$ cat src/rtl/mips_pkg.sv
// Shared MIPS pipeline constants: writeback data selects and GRF geometry.
package mips_pkg;

  localparam int GRF_WIDTH = 32;
  localparam int GRF_DEPTH = 32;
  localparam int GRF_AW    = 5;

  localparam logic [1:0] WD_SEL_ALU = 2'b00;
  localparam logic [1:0] WD_SEL_DM  = 2'b01;
  localparam logic [1:0] WD_SEL_PC8 = 2'b10;
  localparam logic [1:0] WD_SEL_MDU = 2'b11;

endpackage

$ cat src/rtl/grf_bank.sv
// General register file storage: one synchronous write port, two asynchronous
// read ports. Entry 0 is held at zero so $0 always reads 0.
module grf_bank
  import mips_pkg::*;
(
  input  logic                  clk,
  input  logic                  reset,
  input  logic                  we,
  input  logic [GRF_AW-1:0]     waddr,
  input  logic [GRF_WIDTH-1:0]  wdata,
  input  logic [GRF_AW-1:0]     raddr_a,
  input  logic [GRF_AW-1:0]     raddr_b,
  output logic [GRF_WIDTH-1:0]  rdata_a,
  output logic [GRF_WIDTH-1:0]  rdata_b
);

  logic [GRF_WIDTH-1:0] mem_q [GRF_DEPTH];
  logic [GRF_WIDTH-1:0] mem_d [GRF_DEPTH];

  always_comb begin
    mem_d = mem_q;
    if (we && (waddr != '0)) begin
      mem_d[waddr] = wdata;
    end
    mem_d[0] = '0;
  end

  always_ff @(posedge clk) begin
    if (!reset) begin
      mem_q <= '{default: '0};
    end else begin
      mem_q <= mem_d;
    end
  end

  assign rdata_a = mem_q[raddr_a];
  assign rdata_b = mem_q[raddr_b];

endmodule

$ cat src/rtl/w_grf.sv
// W-stage register file wrapper: writeback select, optional write-through
// (GRF_BYPASS_EN), retire trace, commit counter and sticky T_new error flag.
module w_grf
  import mips_pkg::*;
(
  input  logic        clk,
  input  logic        reset,
  input  logic [4:0]  W_WriteRegAddr,
  input  logic [31:0] W_ALU_out,
  input  logic [31:0] W_DM_out,
  input  logic [31:0] W_PC,
  input  logic [31:0] W_MDU_out,
  input  logic        W_CU_EN_RegWrite,
  input  logic [1:0]  W_CU_GRFWriteData_Sel,
  input  logic [1:0]  W_T_new,
  input  logic [4:0]  D_rs_addr,
  input  logic [4:0]  D_rt_addr,
  output logic [31:0] D_rs_data,
  output logic [31:0] D_rt_data,
  output logic [31:0] W_WriteData,
  output logic        retire_valid,
  output logic [31:0] retire_pc,
  output logic [4:0]  retire_addr,
  output logic [31:0] retire_data,
  output logic [31:0] retire_count,
  output logic        tnew_err
);

  logic        commit;
  logic [31:0] bank_rs, bank_rt;

  logic        retire_valid_q, retire_valid_d;
  logic [31:0] retire_pc_q, retire_pc_d;
  logic [4:0]  retire_addr_q, retire_addr_d;
  logic [31:0] retire_data_q, retire_data_d;
  logic [31:0] retire_count_q, retire_count_d;
  logic        tnew_err_q, tnew_err_d;

  always_comb begin
    W_WriteData = W_ALU_out;
    case (W_CU_GRFWriteData_Sel)
      WD_SEL_ALU: W_WriteData = W_ALU_out;
      WD_SEL_DM:  W_WriteData = W_DM_out;
      WD_SEL_PC8: W_WriteData = W_PC + 32'd8;
      WD_SEL_MDU: W_WriteData = W_MDU_out;
      default:    W_WriteData = W_ALU_out;
    endcase
  end

  assign commit = W_CU_EN_RegWrite && (W_WriteRegAddr != 5'd0);

  grf_bank u_bank (
    .clk     (clk),
    .reset   (reset),
    .we      (commit),
    .waddr   (W_WriteRegAddr),
    .wdata   (W_WriteData),
    .raddr_a (D_rs_addr),
    .raddr_b (D_rt_addr),
    .rdata_a (bank_rs),
    .rdata_b (bank_rt)
  );

  // Reads are forced to 0 while reset is low since the array is being cleared.
  always_comb begin
    D_rs_data = bank_rs;
    D_rt_data = bank_rt;
`ifdef GRF_BYPASS_EN
    if (commit && (D_rs_addr == W_WriteRegAddr)) D_rs_data = W_WriteData;
    if (commit && (D_rt_addr == W_WriteRegAddr)) D_rt_data = W_WriteData;
`endif
    if (!reset) begin
      D_rs_data = '0;
      D_rt_data = '0;
    end
  end

  always_comb begin
    retire_valid_d = commit;
    retire_pc_d    = retire_pc_q;
    retire_addr_d  = retire_addr_q;
    retire_data_d  = retire_data_q;
    retire_count_d = retire_count_q;
    if (commit) begin
      retire_pc_d    = W_PC;
      retire_addr_d  = W_WriteRegAddr;
      retire_data_d  = W_WriteData;
      retire_count_d = retire_count_q + 32'd1;
    end
    tnew_err_d = tnew_err_q | (W_CU_EN_RegWrite && (W_T_new != 2'd0));
  end

  always_ff @(posedge clk) begin
    if (!reset) begin
      retire_valid_q <= 1'b0;
      retire_pc_q    <= '0;
      retire_addr_q  <= '0;
      retire_data_q  <= '0;
      retire_count_q <= '0;
      tnew_err_q     <= 1'b0;
    end else begin
      retire_valid_q <= retire_valid_d;
      retire_pc_q    <= retire_pc_d;
      retire_addr_q  <= retire_addr_d;
      retire_data_q  <= retire_data_d;
      retire_count_q <= retire_count_d;
      tnew_err_q     <= tnew_err_d;
    end
  end

  assign retire_valid = retire_valid_q;
  assign retire_pc    = retire_pc_q;
  assign retire_addr  = retire_addr_q;
  assign retire_data  = retire_data_q;
  assign retire_count = retire_count_q;
  assign tnew_err     = tnew_err_q;

endmodule

$ cat config.mk
export PLATFORM = ihp-sg13g2
export DESIGN_NAME = w_grf
export DESIGN_NICKNAME = d
export VERILOG_FILES = /design/src/rtl/mips_pkg.sv /design/src/rtl/grf_bank.sv /design/src/rtl/w_grf.sv
export SDC_FILE = /design/constraint.sdc
export NUM_CORES = 2
export LEC_CHECK = 0
export ABC_AREA = 1
export BUFFER_PORTS_ARGS = -buffer_cell sg13g2_buf_1
export CORE_AREA = 20 20 450 453
export DETAILED_ROUTE_END_ITERATION = 8
export DIE_AREA = 0 0 470 473
export PLACE_DENSITY = 0.89
export SLEW_MARGIN = 5
export SYNTH_ARGS = -nofsm -noshare
export SYNTH_HDL_FRONTEND = slang
export SYNTH_SLANG_ARGS = --single-unit
$ cat constraint.sdc
create_clock -name clk -period 3.2 [get_ports clk]
set_input_delay 0.48 -clock clk [delete_from_list [all_inputs] [get_ports clk]]
set_output_delay 0.48 -clock clk [all_outputs]
set_load 0.005 [all_outputs]
== Yosys cells after proc, flatten, opt, wreduce, memory -nomap -nowiden ==
Index checks and enable logic that the tools add are counted.

* Equal/unequal tests: 3
* Reductions and logical operators: 7
* Divide/modulo/power cells: 0
* Shift operators: 0
* Add/subtract/negate cells: 2
* Bitwise logic cells: 4
* Multiply operators: 0
* Multiplexer cells: 12
* $lt $le $gt $ge: 4

{| class="wikitable"
|+ Operators with widths
! operator !! number
|-
| bitwise mux 1024 bit || 1
|-
| binary-select mux 32 bit (select 5 bit) || 2
|-
| 2-to-1 mux 32 bit || 7
|-
| demux 32 bit (select 5 bit) || 1
|-
| case mux 32 bit (4 select lines) || 1
|-
| adder 32 x 1 -> 32 bit, second input constant || 1
|-
| adder 32 x 4 -> 32 bit, second input constant || 1
|-
| >= comparator 6 bit, second input constant || 3
|-
| NOT 5 -> 6 bit || 3
|-
| less-than comparator 6 x 1 -> 1 bit, second input constant || 1
|-
| nonzero test 5 bit || 1
|-
| equality test 2 bit, second input constant || 2
|-
| logical AND 1 bit || 4
|-
| equality test 2 x 1 -> 1 bit, second input constant || 1
|-
| zero test 2 bit || 1
|-
| nonzero test 2 bit || 1
|-
| bitwise OR 1 bit || 1
|}

* Input bits: 150
* Output and inout bits: 199
* Latch bits: 0
* ROM bits: 0
* Logic and storage cells: 69
* Memories: 0
* Flip-flop bits (word level): 1095
* Bits in writable memories: 0

== Logic depth before layout (Yosys ltp) ==
* Depth in word-level cells: 6
* Mapped depth: 23
* Mapped depth without buffers: 23

== Cells and area by module ==
A second synthesis with hierarchy kept.

* Cell total of the unflattened synthesis: 9511
* Area, all modules: 126985.7 sq um

{| class="wikitable"
|+ By module, submodules not included
! module !! area an instance (sq um) !! cells an instance !! times used
|-
| grf_bank || 115849.1 || 8631 || 1
|-
| w_grf || 11136.6 || 880 || 1
|}

== Worst setup path after synthesis ==
Ideal clock, no wire load.

* Kind: input -> output
* Start: input W_PC[5]
* End: output W_WriteData[30]
* Arrival time: 2283 ps
* Cell stages on the path: 21
* Setup slack: 437 ps
* Path buffers: 6
* Cells stage by stage: inv_1 -> nor3_2 -> nand4_1 -> buf_4 -> nor3_2 -> nand4_1 -> buf_4 -> nor3_2 -> nand4_1 -> buf_4 -> nor3_2 -> nand4_1 -> buf_4 -> nor2_2 -> nand2_2 -> nand2b_1 -> nand3_1 -> and2_2 -> buf_16 -> buf_16 -> inv_1

* Word-level cells in the longest chain between the ends: 2

{| class="wikitable"
|+ Ends and longest elaborated chain
! item !! line !! text
|-
| start: declaration || w_grf.sv:11 || <nowiki>input logic [31:0] W_PC,</nowiki>
|-
| adder 32 x 4 -> 32 bit || w_grf.sv:44 || <nowiki>WD_SEL_PC8: W_WriteData = W_PC + 32'd8;</nowiki>
|-
| case mux 32 bit (4 select lines) || w_grf.sv:41 || <nowiki>case (W_CU_GRFWriteData_Sel)</nowiki>
|-
| end: declaration || w_grf.sv:20 || <nowiki>output logic [31:0] W_WriteData,</nowiki>
|}

No other way between the ends.

== Worst setup path in the final report ==
* Start: input W_PC[3]
* End: output W_WriteData[30]

The elaborated chain is that of the path after synthesis.

==> results.md <==
Run status
• run status: finished, violations left
• violated checks: max-fanout violations, negative setup slack

Power
• power per unit of standard cell area: 257 nW/um2
• worst vdd rail ir drop: 11,400 uV
• Leak: 3840 nW

Synthesis
• distinct cell type count after synthesis: 35
• Syn Std Cell Area: 114,000 um2
• cell types occupying the most area after synthesis: dfrbpq_1, a21oi_1, o21ai_1
• share of the yosys chip area belonging to registers: 0.470
• synth warn: 1
• library cell with the largest summed area after synthesis: dfrbpq_1
• area share of the largest cell type after synthesis: 0.470
• Post-Syn Instances: 7,886
• post-synthesis average cell area: 14.5 um2
• synthesis-stage register bit count: 1,095

CTS
• clock slew at the register clock pins of the worst setup and hold paths: 0.02 ns
• library cell used as clock root buffer: buf_16
• Num CTS Buffers: 186
• buffer depth of the longest clock path: 4
• latest clock arrival within the worst-skew pair: 0.41 ns
• number of hold-repair buffers added at the cts stage: 0
• number of clock sinks: 1,095
• clock tree from TritonCTS: built
• number of H-tree branching levels: 5

Cells and area
• fillers: 7,568
• share of layout cells above drive strength 1: 0.0574
• final net count: 10,200
• multi-input logic area: 49,400 um2
• post-route cell area: 137,000 um2
• layout-stage area growth over the synthesis result: 20.2%
• combined flip-flop and latch cell area: 53,600 um2
• share of the core filled with cells in the final layout: 0.747
• post-layout instance count excluding filler cells: 10,100

Die
• Die Wd: 470 um
• ports placed on the boundary: 349
• area enclosed by the die boundary: 222,000 um2
• Tap Cells: 0
• Chip Height: 473 um
• num rows: 113
• core footprint: 183,000 um2
• starting density of the core: 0.622

GRT
• pin count of the biggest net entering global routing: 17
• number of global-route vias before repair: 66,400
• Global Route Usage Sum: 0.208
• number of antenna violations at the first check in global routing: 1
• first-pass GRT wire length: 534 mm
• GRT Residual Overflow: 0

Routing
• iteration-0 DRC count of the detailed router: 9,642
• number of routed nets with antenna violations: 0
• sum of routed wire length over all layers: 373 mm
• Avg WL per Cell: 37.0 um
• Via-to-Cell Ratio: 7.36
• First-pass DRT Iterations: 8
• vias post-DR: 74,200
• remaining design rule violation count: 0

Critical path
• top fanout value on the critical path: 6
• arrival time at the worst endpoint: 2.74 ns
• type of destination of the critical path: primary output
• type of origin of the critical path: input port
• Crit Path Category: in -> out
• Req. time, crit path: 2.72 ns

STA
• part of the cycle the worst path needs: 1.01
• Slew Limit Headroom: 0.575
• clock tree skew after final layout: 0.00224 ns
• RSZ-0062 raised after global routing: true
• upper clock frequency limit: 310 MHz
• pins over their fanout limit: 1
• Final Setup Violations: 1
• max-slew violation total from the final report: 0
• worst-case hold slack: 0.258 ns
• measured slew at the worst slew-check pin: 1.07 ns
• final critical path time including I/O delays and setup: 3.22 ns
• final worst slack: -0.0249 ns
• Hold Violations, Final: 0

Job
• maximum capacitance violations: 0

Placement
• PortBufs: 348
• half-perimeter wire length of the detailed placement result: 280 mm
• final estimated routing congestion in global placement: 0.699
• DP Cell Count: 9,876
• Cell Area, Placed: 128,000 um2

Worst hold path
• class of the tightest hold or removal check: in -> reg

placed cells by master (no fill, tap or decap), drive strengths merged, types with 11 or more instances in the layout:
cell | netlist | layout
a221oi | 108 | 108
nor2b | 115 | 115
inv | 516 | 517
nand4 | 81 | 81
and2 | 39 | 39
nor3 | 81 | 81
buf | 898 | 1996
nand2b | 82 | 82
nor4 | 13 | 13
a22oi | 152 | 152
nand3 | 330 | 330
nor2 | 215 | 215
a21oi | 1837 | 1837
nand2 | 533 | 533
o21ai | 1689 | 1689
dfrbpq | 1095 | 1095
a21o | 50 | 50
tiehi | 1 | 1095
and3 | 11 | 11
nand3b | 24 | 24
mux2 | 14 | 14
cells by family (layout without fill, tap and decap cells):
family	count (synthesis)	in the layout	share of synthesized area
AO/OA/AOI/OAI	3836	3836	0.316
flip-flops	1095	1095	0.470
other	1	1096	0.0000636
buffers and inverters	1414	2513	0.0969
AND/OR/NAND/NOR	1524	1524	0.115
XOR/XNOR	2	2	0.000255
multiplexers	14	14	0.00223
layout make-up:
type / instances / share of cell area
Timing Repair Buffer: 1801 / 0.105
Multi-Input combinational cell: 5376 / 0.360
Inverter: 516 / 0.0207
Clock inverter: 1 / 0.0000397
Sequential cell: 1095 / 0.391
Antenna cell: 1 / 0.0000397
Tie cell: 1095 / 0.0580
Clock buffer: 195 / 0.0645
metal layers:
metal / wire length (um) / global-route usage / share of wire / up-vias
Metal5: 6210 / 0.00456 / 0.017 / -
Metal4: 67500 / 0.0582 / 0.18 / 595
Metal3: 156000 / 0.315 / 0.42 / 8197
Metal2: 143000 / 0.477 / 0.38 / 33700
Metal1: - / - / - / 31700
worst paths after layout:
check	from	endpoint	slack, ns	cells past startpoint
worst max register to register	retire_count[0]$_SDFFE_PN0P_	retire_count[21]$_SDFFE_PN0P_	0.90	23
worst min-delay path	W_PC[0]	retire_pc[0]$_SDFFE_PN0P_	0.26	3
worst min register to register	retire_pc[30]$_SDFFE_PN0P_	retire_pc[30]$_SDFFE_PN0P_	0.29	2
worst max-delay path	W_PC[3]	W_WriteData[30]	-0.02	18
cell usage after synthesis (all sizes together):
cell type	n
a21oi	1837
o21ai	1689
dfrbpq	1095
buf	898
nand2	533
inv	516
nand3	330
nor2	215
a22oi	152
nor2b	115
a221oi	108
nand2b	82
nand4	81
nor3	81
a21o	50
and2	39
nand3b	24
mux2	14
nor4	13
and3	11
tiehi	1
xnor2	1
xor2	1
critical path, stage by stage:
cell      delay, ns
buf_1          0.11
nand2_2        0.12
nor3_2         0.15
nand4_1        0.18
nor3_2         0.16
nand4_1        0.18
nor3_2         0.12
nand4_1        0.19
nor3_2         0.16
nand4_1        0.14
buf_2          0.15
nor2_2         0.09
nand2_2        0.07
nand2b_1       0.05
nand3_1        0.11
and2_2         0.16
inv_4          0.05
buf_2          0.08
per-stage QoR:
step / setup TNS, ns / total power, mW / setup WS, ns
5_1_grt: -0.0418 / 35.7 / -0.0335
2_1_floorplan: 0 / 20.6 / 0.437
6_report: -0.0249 / 35.2 / -0.0249
4_1_cts: 0 / 34.9 / 0.00251
3_5_place_dp: -0.588 / 21.7 / -0.236
3_3_place_gp: 0 / 21.6 / 0.111
registers in the layout, summed over array words and instances, names as in the netlist:
name          flops
retire_valid      1
tnew_err          1
retire_data      32
retire_pc        32
u_bank.mem_q    992
retire_addr       5
retire_count     32
timing repair:
item | in CTS | in global routing
setup buffers | 0 | 8
resized for setup | 3 | 11
pin swaps | 0 | 9
setup endpoints to repair | 7 | 8
power breakdown:
group,total [mW],internal [mW],switching [mW]
combinational,2.87,0.737,2.13
sequential,18.9,18.8,0.113
clock,13.4,8.87,4.52
total,35.2,28.4,6.77
(Power assumes the default switching activity.)
